File: src/rtl/lib_pkg.sv
// lib_pkg: shared hazard-controller state encoding and forwarding select codes
//   hz_state_t : HZ_RUN=0, HZ_DRAIN=1, HZ_HALT=2
//   FWD_*      : EX operand source select (register file, MEM stage, WB stage)
package lib_pkg;
  typedef enum logic [1:0] {
    HZ_RUN   = 2'd0,
    HZ_DRAIN = 2'd1,
    HZ_HALT  = 2'd2
  } hz_state_t;
  localparam logic [1:0] FWD_RF  = 2'd0;
  localparam logic [1:0] FWD_MEM = 2'd1;
  localparam logic [1:0] FWD_WB  = 2'd2;
endpackage

File: src/rtl/fwd_unit.sv
// fwd_unit: forwarding select for one EX source operand
//   rs            : source register of the EX instruction
//   rd_mem/wr_en_mem, rd_wb/wr_en_wb : pending writers in MEM and WB
//   sel           : FWD_MEM, FWD_WB or FWD_RF (MEM is the younger value, so it wins)
module fwd_unit
  import lib_pkg::*;
(
  input  logic [4:0] rs,
  input  logic [4:0] rd_mem,
  input  logic       wr_en_mem,
  input  logic [4:0] rd_wb,
  input  logic       wr_en_wb,
  output logic [1:0] sel
);
  logic hit_mem;
  logic hit_wb;
  assign hit_mem = wr_en_mem && rd_mem != 5'd0 && rd_mem == rs;
  assign hit_wb  = wr_en_wb && rd_wb != 5'd0 && rd_wb == rs;
  assign sel     = hit_mem ? FWD_MEM : hit_wb ? FWD_WB : FWD_RF;
endmodule

File: src/rtl/hazard_ctrl.sv
// hazard_ctrl: forwarding, load-use stall, redirect flush and ecall drain/halt control
//   Inputs : clk, reset (async, active high), ID/EX register ids, EX/MEM/WB writers,
//            load_ex, ecall_id, redirect_ex
//   Outputs: sel_rdata1_f/sel_rdata2_f, stall_if, stall_id, flush_id, flush_ex, halted
//   Option : HAZARD_PERF_EN adds saturating stall_cnt/flush_cnt performance counters
module hazard_ctrl
  import lib_pkg::*;
#(
  parameter int CNT_WIDTH = 32
) (
  input  logic                 clk,
  input  logic                 reset,
  input  logic [4:0]           rs1_id,
  input  logic [4:0]           rs2_id,
  input  logic [4:0]           rs1_ex,
  input  logic [4:0]           rs2_ex,
  input  logic [4:0]           rd_ex,
  input  logic [4:0]           rd_mem,
  input  logic [4:0]           rd_wb,
  input  logic                 wr_en_ex,
  input  logic                 wr_en_mem,
  input  logic                 wr_en_wb,
  input  logic                 load_ex,
  input  logic                 ecall_id,
  input  logic                 redirect_ex,
  output logic [1:0]           sel_rdata1_f,
  output logic [1:0]           sel_rdata2_f,
  output logic                 stall_if,
  output logic                 stall_id,
  output logic                 flush_id,
  output logic                 flush_ex,
`ifdef HAZARD_PERF_EN
  output logic [CNT_WIDTH-1:0] stall_cnt,
  output logic [CNT_WIDTH-1:0] flush_cnt,
`endif
  output logic                 halted
);
  hz_state_t  state;
  hz_state_t  state_n;
  logic [1:0] drain_cnt;
  logic [1:0] drain_cnt_n;
  logic       load_use;
  fwd_unit u_fwd1 (
    .rs        (rs1_ex),
    .rd_mem    (rd_mem),
    .wr_en_mem (wr_en_mem),
    .rd_wb     (rd_wb),
    .wr_en_wb  (wr_en_wb),
    .sel       (sel_rdata1_f)
  );
  fwd_unit u_fwd2 (
    .rs        (rs2_ex),
    .rd_mem    (rd_mem),
    .wr_en_mem (wr_en_mem),
    .rd_wb     (rd_wb),
    .wr_en_wb  (wr_en_wb),
    .sel       (sel_rdata2_f)
  );
  assign load_use = load_ex && wr_en_ex && rd_ex != 5'd0 && (rd_ex == rs1_id || rd_ex == rs2_id);
  assign halted   = state == HZ_HALT;
  always_ff @(posedge clk or posedge reset) begin
    if (reset) begin
      state     <= HZ_RUN;
      drain_cnt <= 2'd0;
    end else begin
      state     <= state_n;
      drain_cnt <= drain_cnt_n;
    end
  end
  // A taken redirect squashes the load's consumer in ID, so it overrides the stall;
  // an ecall is only accepted on a clean cycle so it never retires alongside a bubble.
  always_comb begin
    state_n     = state;
    drain_cnt_n = drain_cnt;
    stall_if    = 1'b0;
    stall_id    = 1'b0;
    flush_id    = 1'b0;
    flush_ex    = 1'b0;
    case (state)
      HZ_RUN: begin
        stall_if = load_use && !redirect_ex;
        stall_id = load_use && !redirect_ex;
        flush_id = redirect_ex;
        flush_ex = redirect_ex || load_use;
        state_n  = (ecall_id && !redirect_ex && !load_use) ? HZ_DRAIN : HZ_RUN;
        drain_cnt_n = 2'd0;
      end
      HZ_DRAIN: begin
        stall_if    = 1'b1;
        flush_id    = 1'b1;
        state_n     = drain_cnt == 2'd2 ? HZ_HALT : HZ_DRAIN;
        drain_cnt_n = drain_cnt == 2'd2 ? 2'd0 : drain_cnt + 2'd1;
      end
      HZ_HALT: begin
        stall_if = 1'b1;
        stall_id = 1'b1;
      end
      default: state_n = HZ_RUN;
    endcase
  end
`ifdef HAZARD_PERF_EN
  logic stall_ev;
  logic flush_ev;
  assign stall_ev = state == HZ_RUN && load_use && !redirect_ex;
  assign flush_ev = state == HZ_RUN && redirect_ex;
  always_ff @(posedge clk or posedge reset) begin
    if (reset) begin
      stall_cnt <= '0;
      flush_cnt <= '0;
    end else begin
      if (stall_ev && ~&stall_cnt) stall_cnt <= stall_cnt + CNT_WIDTH'(1);
      if (flush_ev && ~&flush_cnt) flush_cnt <= flush_cnt + CNT_WIDTH'(1);
    end
  end
`endif
endmodule

File: config.mk
export PLATFORM = ihp-sg13g2
export DESIGN_NAME = hazard_ctrl
export DESIGN_NICKNAME = d
export VERILOG_FILES = /design/src/rtl/lib_pkg.sv /design/src/rtl/fwd_unit.sv /design/src/rtl/hazard_ctrl.sv
export SDC_FILE = /design/constraint.sdc
export NUM_CORES = 1
export LEC_CHECK = 0
export ABC_AREA = 1
export BUFFER_PORTS_ARGS = -buffer_cell sg13g2_buf_4
export CORE_AREA = 18 18 81 84
export DETAILED_ROUTE_END_ITERATION = 8
export DIE_AREA = 0 0 99 102
export PLACE_DENSITY = 0.64
export RECOVER_POWER = 50
export SYNTH_ARGS = -nofsm -noshare
export SYNTH_HDL_FRONTEND = slang
export SYNTH_SLANG_ARGS = --single-unit
File: constraint.sdc
create_clock -name clk -period 1.7 [get_ports clk]
set_input_delay 0 -clock clk [delete_from_list [all_inputs] [get_ports clk]]
set_output_delay 0 -clock clk [all_outputs]
set_load 0.005 [all_outputs]
### Word level (Yosys, flattened, before mapping)

Index checks and enable logic that the tools add are counted.

* input port bits: 43
* bits in latches: 0
* logic and storage cells: 47
* memory bits (read-only): 0
* output and inout port bits: 9
* memory bits (writable): 0
* register bits: 4
* memories: 0

* muxes and demuxes: 13
* shift-type cells: 0
* divide/modulo/power cells: 0
* bitwise gates (word level): 0
* multipliers: 0
* reductions and logical operators: 22
* equal/unequal tests: 9
* $lt $le $gt $ge: 0
* add/subtract/negate cells: 1

Operators with widths (number)
* == test 5 bit: 6
* nonzero test 5 bit: 3
* logical AND 1 bit: 12
* two-way mux 2 bit: 6
* case mux 1 bit (2 select lines): 3
* case mux 2 bit (3 select lines): 1
* == test 2 bit (second input constant): 2
* case mux 2 bit (2 select lines): 1
* adder 2 x 1 -> 2 bit (second input constant): 1
* == test 2 x 1 -> 1 bit (second input constant): 1
* logical NOT 1 bit: 2
* logical NOT 2 bit: 1
* logical OR 1 bit: 2
* two-way mux 1 bit: 2
* nonzero test 2 bit: 1
* OR reduction 2 bit: 1

### Longest topological paths before layout

Gate-level depths: netlist of the first run.

* depth after elaboration: 7
* gate-level depth with buffers: 8
* mapped depth without buffers: 8

### Cells and area by module

From an unflattened synthesis of the first run, not the netlist that was laid out.

* cells, all modules: 140
* area total of the unflattened synthesis: 1384.3 µm²

Modules (own cells, without submodules)
* fwd_unit: area an instance 361.0 µm², cells an instance 43, times used 2, seq. area each 0.0 µm²
* hazard_ctrl: area an instance 662.3 µm², cells an instance 54, times used 1, seq. area each 196.0 µm²

### Least setup slack after synthesis of the first run

No wires, ideal clock.

* path type: register to register
* start point: register state[0]
* end point: register drain_cnt[1]
* stages on the path, launching flop included: 6
* slack: 1.090 ns
* data required time: 1.583 ns
* setup time: 0.117 ns
* arrival: 0.493 ns
* buffers on the path: 0
* cells stage by stage: dfrbpq_1 > inv_1 > nor2_1 > inv_1 > nor3_1 > a21o_1

* cells in the longest elaborated chain, start to end: 2
* elaborated cells on any way between the ends: 4
* those cells by class: eq/ne (1); mux (1); reduce/logical (2)

Ends and longest elaborated chain
* from (decl): RTL line hazard_ctrl.sv:38 `hz_state_t state;`
* from (signal assigned): RTL line hazard_ctrl.sv:66 `state <= state_n;`
* == test 2 x 1 -> 1 bit or logical NOT 2 bit (tied branches): RTL line hazard_ctrl.sv:79 `case (state)`
* case mux 2 bit (2 select lines) or nonzero test 2 bit (tied branches)
* to (signal assigned): RTL line hazard_ctrl.sv:67 `drain_cnt <= drain_cnt_n;`
* to (decl): RTL line hazard_ctrl.sv:40 `logic [1:0] drain_cnt;`

Several ways; a longest one is shown, not always the timed one.
A chain may end at the register's enable or synchronous reset.

### Final worst setup path of the first run

* start point: register state[1]
* end point: output port stall_if

* cells in the longest elaborated chain, start to end: 3
* elaborated cells on any way between the ends: 5
* those cells by class: eq/ne (2); mux (1); reduce/logical (2)

Ends and longest elaborated chain
* == test 2 bit or == test 2 x 1 -> 1 bit (tied branches): RTL line hazard_ctrl.sv:79
* OR reduction 2 bit (no source line)
* case mux 1 bit (2 select lines) (*): RTL line hazard_ctrl.sv:79
* to (decl): RTL line hazard_ctrl.sv:28 `output logic stall_if,`

Mark *: on every way between the ends. The rest lies on a longest branch, timed or not.

==> results of run 1 <==
==> path summary, 6_finish.rpt <==
| path | end | cells after the start |
|---|---|---|
| worst max-delay path | stall_if | 5 |
| worst min-delay path | state[0] | 4 |
| worst max register to register | drain_cnt[1] | 5 |
| worst min register to register | drain_cnt[1] | 1 |
| max in group asynchronous | drain_cnt[1] | 2 |
| min in group asynchronous | drain_cnt[0] | 2 |
==> logic make-up after synthesis <==
group / after synthesis / synth area share [%]
simple gates: 45 / 35.5
xor+xnor: 30 / 38.0
buf+inv: 9 / 4.60
compound gates: 5 / 4.75
flops: 4 / 17.1
==> registers in the layout, summed over array words and instances, names as in the netlist <==
signal	count
drain_cnt	2
state	2
==> layer usage <==
metal | wire length (microns) | share of wire [%] | global-route usage, % | up-vias
Metal5 | 0 | 0 | 0 | -
Metal4 | 70 | 2.1 | 0 | 0
Metal3 | 1230 | 36 | 5.91 | 8
Metal2 | 2080 | 61 | 13.4 | 296
Metal1 | - | - | - | 408
==> critical path: cells and delay by family, from the launching register on <==
family                 cells  cell delay, ns
flip-flops                 1            0.22
AND/OR/NAND/NOR            2            0.15
buffers and inverters      3            0.22
==> per-stage QoR <==
stage	utilization [%]	cell area, sq um	cells	total power [W]
3_5_place_dp	46.7	1870	142	0.000248
3_3_place_gp	46.7	1870	142	0.000246
5_1_grt	46.8	1880	145	0.000318
2_1_floorplan	-	1140	93	0.000174
6_report	46.8	1880	145	0.000303
4_1_cts	47.3	1900	145	0.000305
==> layout make-up <==
| cell class | count | area (sq um) | area share [%] |
|---|---|---|---|
| multi-input combinational | 80 | 875 | 46.6 |
| timing repair buffer | 51 | 740 | 39.5 |
| sequential | 4 | 196 | 10.4 |
| inverter | 7 | 38.1 | 2.03 |
| clock buffer | 3 | 27.2 | 1.45 |
==> cell usage in the layout, fill, tap and decap left out, drive strengths merged, types with 4 or more instances in the layout <==
| master | instances |
|---|---|
| nand3 | 5 |
| nor2 | 13 |
| xor2 | 14 |
| xnor2 | 16 |
| nor4 | 4 |
| inv | 7 |
| nand2 | 14 |
| buf | 52 |
| dfrbpq | 4 |
==> where the power goes <==
group	switching (W)	internal, W
clock	0.0000236	0.0000344
combinational	0.0000443	0.0000770
sequential	0	0.000124
total	0.0000679	0.000235
==> results.cfg, run 1 <==
[outcome]
status = finished, final reports clean

[cts]
cts_buffers = 3
cts_resized = 0
clock_path_buffers = 2
htree_levels = 1
cts_tree = built
clk_latency_ns = 0.14
clock_sinks = 4
clk_pin_slew_ns = 0.03
clockRootBuffer = buf_2
postCtsHoldBufs = 0
cts_setup_buffers = 0

[global_route]
first_global_vias = 738
grt_max_degree = 6
grt_pass1_wl_mm = 5.13
grt_use_total_pct = 4.64
antenna_found_initial = 0
gr-total-overflow = 0

[timing]
setup_viol = 0
slew_violations = 0
finalHoldViolCount = 0
finalCritPeriodShare_pct = 42.4
drv_fanout = 0
setup_ws_ns = 0.979
period_minus_slack_ns = 0.721
rsz0062_at_grt = no
setup_tns_ns = 0
holdWs_ns = 0.0977
fin_skew_ns = 0.00411
tightest_slew_ns = 0.219
fmax_mhz = 1390
slew-limit-headroom_pct = 91.2

[power]
ir_drop_mv = 3.32
p_leak_nw = 146
powerDensity_nw_per_um2 = 162

[finish]
drive_gt1_share_pct = 39.3
diodes = 0
fill_cells = 253
area_delta_synth_final_pct = 63.9
nNetsFinal = 190

[yosys]
ys.flop_type = dfrbpq_1
ys_seq_area_share_pct = 17.1
yosys-top-cells-count = 16 x xnor2_1, 14 x xor2_1, 12 x nor2_1, 11 x nand2_1, 7 x inv_1
yosysTopAreaCellShare_pct = 20.3
synth_top_area_cell = xnor2_1
synthCells = 93
yosysMostFrequentCell = xnor2_1
syn_nets = 136
synth-seq-cells = 4
synth_cell_types = 21
syn_area_sq_um = 1140
ys_warn_count = 1
synth.avg_cell_area_sq_um = 12.3
synth_top_cells_by_area = xnor2_1 20%, xor2_1 18%, dfrbpq_1 17%, nor2_1 7.6%, nand2_1 7.0%

[setup_path]
critPathMaxFanout = 5
start_kind = flip-flop
r2r_slack_ns = 1.00
cp_common_cell = inv_1
setup.worst_path.end_class = primary output
cp-startpoint = state[1]
cp_cell_sequence = inv_1, nor2_1, inv_1, nand3_1, buf_4
crit_path_top_delay_cell = dfrbpq_1
crit_type = flip-flop to primary output
required_ns = 1.70
worstPathArrival_ns = 0.72
r2r-start = state[0]
cpPeakStageDelay_ns = 0.22

[die]
nWellTaps = 0
io_pins = 52
start_util_pct = 28.6
die_w_microns = 99
die_y_microns = 102
die_area_sq_um = 10100
num_rows = 17
coreArea_sq_um = 4010

[min_path]
hp-start = redirect_ex
hold_class = input pin to flip-flop

[routing]
wl_per_cell_microns = 23.3
drc = 0
routed_wl_mm = 3.38
via_count = 712
viasPerCell = 4.91
dr.pass1.iters = 4
drtIter0Drc = 22
final_antenna_net_count = 0

[placement]
io_buffers = 51
dp_slack_ns = 1.02
hpwl_mm = 3.13
globalplace.congestion = 0.489

[run]
cap_viol_max_count = 0
Note: power is estimated with default switching activity, not from simulation.
==> run 2: changes to the inputs <==
==> constraint.sdc (replaced) <==
create_clock -name clk -period 0.8 [get_ports clk]
set_input_delay 0 -clock clk [delete_from_list [all_inputs] [get_ports clk]]
set_output_delay 0 -clock clk [all_outputs]
set_load 0.005 [all_outputs]
==> run 2 against run 1 <==
Net effect:
- register-to-register slack worse by 0.90 ns
- utilization stayed put
- sequential share of layout area stayed put
- cell area stayed put
- clock-buffer cell count stayed put
- setup slack worse by 0.88 ns
- sequential power is 110% higher
- critical path depth stayed put
- clock power is 110% higher
- critical path type is now flip-flop to flip-flop
- critical endpoint is now drain_cnt[1]
- largest cell class unchanged
==> results.cfg, run 2 (synthesis results as in run 1) <==
[outcome]
status = finished, final reports clean

[placement]
globalplace.congestion = 0.489
dp_slack_ns = 0.114
hpwl_mm = 3.11
io_buffers = 51

[cts]
postCtsHoldBufs = 0
cts_buffers = 3
clk_latency_ns = 0.13
cts_tree = built
cts_setup_buffers = 0
clock_sinks = 4
htree_levels = 1
clk_pin_slew_ns = 0.03
clock_path_buffers = 2
cts_resized = 0
clockRootBuffer = buf_2

[timing]
slew_violations = 0
fmax_mhz = 1430
finalHoldViolCount = 0
period_minus_slack_ns = 0.700
finalCritPeriodShare_pct = 87.5
slew-limit-headroom_pct = 91.5
setup_viol = 0
tightest_slew_ns = 0.214
fin_skew_ns = 0.000944
drv_fanout = 0
rsz0062_at_grt = no
setup_ws_ns = 0.0996
setup_tns_ns = 0

[die]
die_area_sq_um = 10100
start_util_pct = 28.6
nWellTaps = 0
num_rows = 17
die_w_microns = 99
coreArea_sq_um = 4010
io_pins = 52
die_y_microns = 102

[finish]
nNetsFinal = 190
fill_cells = 252
layout_common_cells = 48 x buf_4, 16 x xnor2_1, 14 x xor2_1, 12 x nor2_1, 11 x nand2_1
largestRegisters = drain_cnt x2, state x2
diodes = 0
multi_input_comb_area_sq_um = 875
drive_gt1_share_pct = 38.6
final_common_cell = buf_4
seq_area_sq_um = 196
area_delta_synth_final_pct = 63.9
fin_util_pct = 46.8

[routing]
via_count = 674
routed_wl_mm = 3.31
final_antenna_net_count = 0
viasPerCell = 4.65
drc = 0
dr.pass1.iters = 3
drtIter0Drc = 20
wl_per_cell_microns = 22.8

[global_route]
grt_use_total_pct = 4.50
antenna_found_initial = 0
first_global_vias = 751
gr-total-overflow = 0
grt_pass1_wl_mm = 4.98
grt_max_degree = 6

[setup_path]
critPathMaxFanout = 3
worstPathArrival_ns = 0.72
timing.rr.end = drain_cnt[1]
start_kind = flip-flop
crit_type = flip-flop to flip-flop
r2r_slack_ns = 0.1
r2r-start = state[0]
required_ns = 0.82
setup.worst_path.end_class = flip-flop
reg2regPathDepth = 5
cp-startpoint = state[0]
worstSetupEndpoint = drain_cnt[1]

[power]
ir_drop_mv = 2.82
powerDensity_nw_per_um2 = 342
p_leak_nw = 147
fin_total_pwr_w = 0.000641

[min_path]
hp-start = redirect_ex
hold_class = input pin to flip-flop

[run]
cap_viol_max_count = 0
-- run 2: changes by cell type in the layout (fill, tap and decap cells not counted) --
cell           previous run  this run
buf_4                    49        48
dlygate4sd1_1             0         1
-- run 2: critical path: stages, from the launching register on --
cell      delay, ns
dfrbpq_1       0.20
inv_1          0.05
nor2_1         0.09
inv_1          0.07
nor3_1         0.09
a21o_1         0.09
-- run 2: final cells by class --
type	count	area share, %
clock buffer	3	1.45
inverter	7	2.03
timing repair buffer	51	39.5
sequential	4	10.4
multi-input combinational	80	46.6
-- run 2: where the power goes --
group          internal [W]  switching (W)  total, W
sequential         0.000263              0  0.000263
combinational      0.000164      0.0000934  0.000257
clock             0.0000730      0.0000480  0.000121
total              0.000500       0.000141  0.000641
-- run 2: metrics by stage --
stage,instance area (sq um),std cells,hold slack (ns)
3_3_place_gp,1870,142,0.233
2_1_floorplan,1140,93,0.0866
5_1_grt,1880,145,0.0907
4_1_cts,1900,145,0.0925
3_5_place_dp,1870,142,0.236
6_report,1880,145,0.0891
-- run 2: how the worst min path moves through the flow --
stage                to  slack, ns  cells past startpoint
3_3_place_gp   state[0]       0.23                      4
6_report       state[0]       0.09                      4
4_1_cts        state[0]       0.09                      4
5_1_grt        state[0]       0.09                      4
3_5_place_dp   state[0]       0.24                      4
2_1_floorplan  flush_id       0.09                      2
-- run 2: layer usage --
layer | up-vias | routed length [microns] | GRT usage [%] | part of all wire, %
Metal5 | - | 0 | 0 | 0
Metal3 | 0 | 1220 | 5.95 | 37
Metal2 | 269 | 2080 | 12.7 | 63
Metal4 | 0 | 0 | 0 | 0
Metal1 | 405 | - | - | -
==> run 3: changes to the inputs <==
--- a/config.mk
+++ b/config.mk
@@ -10,8 +10,9 @@
 export CORE_AREA = 18 18 81 84
 export DETAILED_ROUTE_END_ITERATION = 8
 export DIE_AREA = 0 0 99 102
-export PLACE_DENSITY = 0.64
+export PLACE_DENSITY = 0.7
 export RECOVER_POWER = 50
 export SYNTH_ARGS = -nofsm -noshare
 export SYNTH_HDL_FRONTEND = slang
+export SYNTH_HIERARCHICAL = 1
 export SYNTH_SLANG_ARGS = --single-unit
==> run 3 against run 2 <==
Net effect:
- die area unchanged
- worst hold slack better by 0.0021 ns
- first-iteration DRC count increased by 90%
- utilization rose by 6.4 points
- area after synthesis rose by 21%
- clock skew increased by 0.0022 ns
- register-to-register slack hardly changed
- critical path type unchanged
==> results.cfg, run 3 <==
[finish]
final_area_sq_um = 2130
area_delta_synth_final_pct = 54.0
nNetsFinal = 237
layout_common_cells = 48 x buf_4, 34 x nand2_1, 22 x nor2_1, 21 x inv_1, 15 x xnor2_1
diodes = 0
fill_cells = 255
largestRegisters = drain_cnt x2, state x2
multi_input_comb_area_sq_um = 1040
seq_area_sq_um = 198
final_common_cell = buf_4
drive_gt1_share_pct = 33.9
fin_util_pct = 53.2

[min_path]
hold_class = input pin to flip-flop
hold_depth = 4
whs_endpoint = state[0]
hp-start = redirect_ex

[yosys]
ys.flop_type = dfrbpq_1
ys_warn_count = 5
synth_cell_types = 20
syn_area_sq_um = 1380
synth_top_area_cell = nand2_1
yosysMostFrequentCell = nand2_1
yosys-top-cells-count = 34 x nand2_1, 21 x inv_1, 20 x nor2_1, 15 x xnor2_1, 7 x nand3_1
synth-seq-cells = 4
syn_nets = 183
synthCells = 140
synth_top_cells_by_area = nand2_1 18%, xnor2_1 16%, dfrbpq_1 14%, nor2_1 10%, inv_1 8.3%
ys_seq_area_share_pct = 14.2
yosysTopAreaCellShare_pct = 17.8
synth.avg_cell_area_sq_um = 9.89

[cts]
postCtsHoldBufs = 0
clock_sinks = 4
cts_resized = 0
clk_latency_ns = 0.14
cts_buffers = 3
htree_levels = 1
cts_tree = built
clockRootBuffer = buf_2
cts_setup_buffers = 0
clock_path_buffers = 2
clk_pin_slew_ns = 0.03

[timing]
fmax_mhz = 1420
finalHoldViolCount = 0
slew-limit-headroom_pct = 94.0
drv_fanout = 0
setup_viol = 0
slew_violations = 0
tightest_slew_ns = 0.151
fin_skew_ns = 0.00314
rsz0062_at_grt = no
period_minus_slack_ns = 0.703
finalCritPeriodShare_pct = 87.9
setup_tns_ns = 0

[placement]
place_area_sq_um = 2110
globalplace.congestion = 0.559
io_buffers = 51
hpwl_mm = 3.53

[setup_path]
crit_path_top_delay_cell = dfrbpq_1
start_kind = flip-flop
timing.rr.end = drain_cnt[1]
reg2regPathDepth = 5
required_ns = 0.82
worstPathArrival_ns = 0.72
cp_common_cell = inv_1
critPathMaxFanout = 3
crit_type = flip-flop to flip-flop
r2r-start = state[0]
cp_cell_sequence = inv_1, nor2_1, inv_1, nor3_1, a21o_1
setup.worst_path.end_class = flip-flop
r2r_slack_ns = 0.1
cpPeakStageDelay_ns = 0.20

[power]
p_leak_nw = 129
powerDensity_nw_per_um2 = 316
ir_drop_mv = 2.61
fin_total_pwr_w = 0.000675

[run]
cap_viol_max_count = 0

[routing]
viasPerCell = 4.88
drtIter0Drc = 38
wl_per_cell_microns = 19.8
drc = 0
final_antenna_net_count = 0
routed_wl_mm = 3.80
via_count = 936
dr.pass1.iters = 4

[die]
die_y_microns = 102
num_rows = 17
nWellTaps = 0
start_util_pct = 34.5
io_pins = 52
die_w_microns = 99
die_area_sq_um = 10100
coreArea_sq_um = 4010

[global_route]
grt_pass1_wl_mm = 6.22
antenna_found_initial = 0
first_global_vias = 1020
grt_use_total_pct = 5.50
grt_max_degree = 7
gr-total-overflow = 0

[outcome]
status = finished, final reports clean
## run 3: kinds of logic (layout without fill, tap and decap cells)
logic type / after synthesis / in the layout / synth area share, %
XOR/XNOR: 18 / 18 / 18.9
buffers and inverters: 25 / 77 / 10.4
flip-flops: 4 / 4 / 14.2
AND/OR/NAND/NOR: 80 / 80 / 47.2
AO/OA/AOI/OAI: 13 / 13 / 9.43
## run 3: stage by stage
stage               hold slack [ns]  cells  setup WS (ns)
floorplan                    0.0866    140          0.190
global placement              0.227    189          0.122
detailed placement            0.229    189          0.128
CTS                          0.0865    192         0.0610
global route                  0.114    192        0.00682
finish                       0.0912    192         0.0972
## run 3: critical path: cells and delay by family (launching register included)
| kind | cells | cell delay (ns) |
|---|---|---|
| AOI/OAI and AO/OA | 1 | 0.09 |
| buffers and inverters | 2 | 0.13 |
| and+or+nand+nor | 2 | 0.18 |
| DFF | 1 | 0.20 |
## run 3: routing by layer
metal,track usage [%],wire length (microns)
Metal2,13.3,1980
Metal3,9.07,1760
Metal4,0,63
Metal5,0,0
## run 3: worst max path at each step
stage               startpoint            to  slack (ns)  cells past startpoint
floorplan             state[0]  drain_cnt[1]        0.19                      5
global placement      state[0]  drain_cnt[1]        0.12                      5
detailed placement    state[0]  drain_cnt[1]        0.13                      5
CTS                   state[1]      stall_if        0.06                      5
global route          state[0]      stall_id       0.007                      4
finish                state[0]  drain_cnt[1]         0.1                      5
## run 3: area by class of cell
class | count | share of cell area (%)
clock buffers | 3 | 1.28
flip-flops and latches | 4 | 9.28
inverters | 23 | 6.04
multi-input cells | 111 | 48.7
repair buffers | 51 | 34.7
## run 3: power breakdown
group          internal [W]  switching (W)
sequential         0.000264              0
combinational      0.000171       0.000118
clock             0.0000731      0.0000490
total              0.000507       0.000167
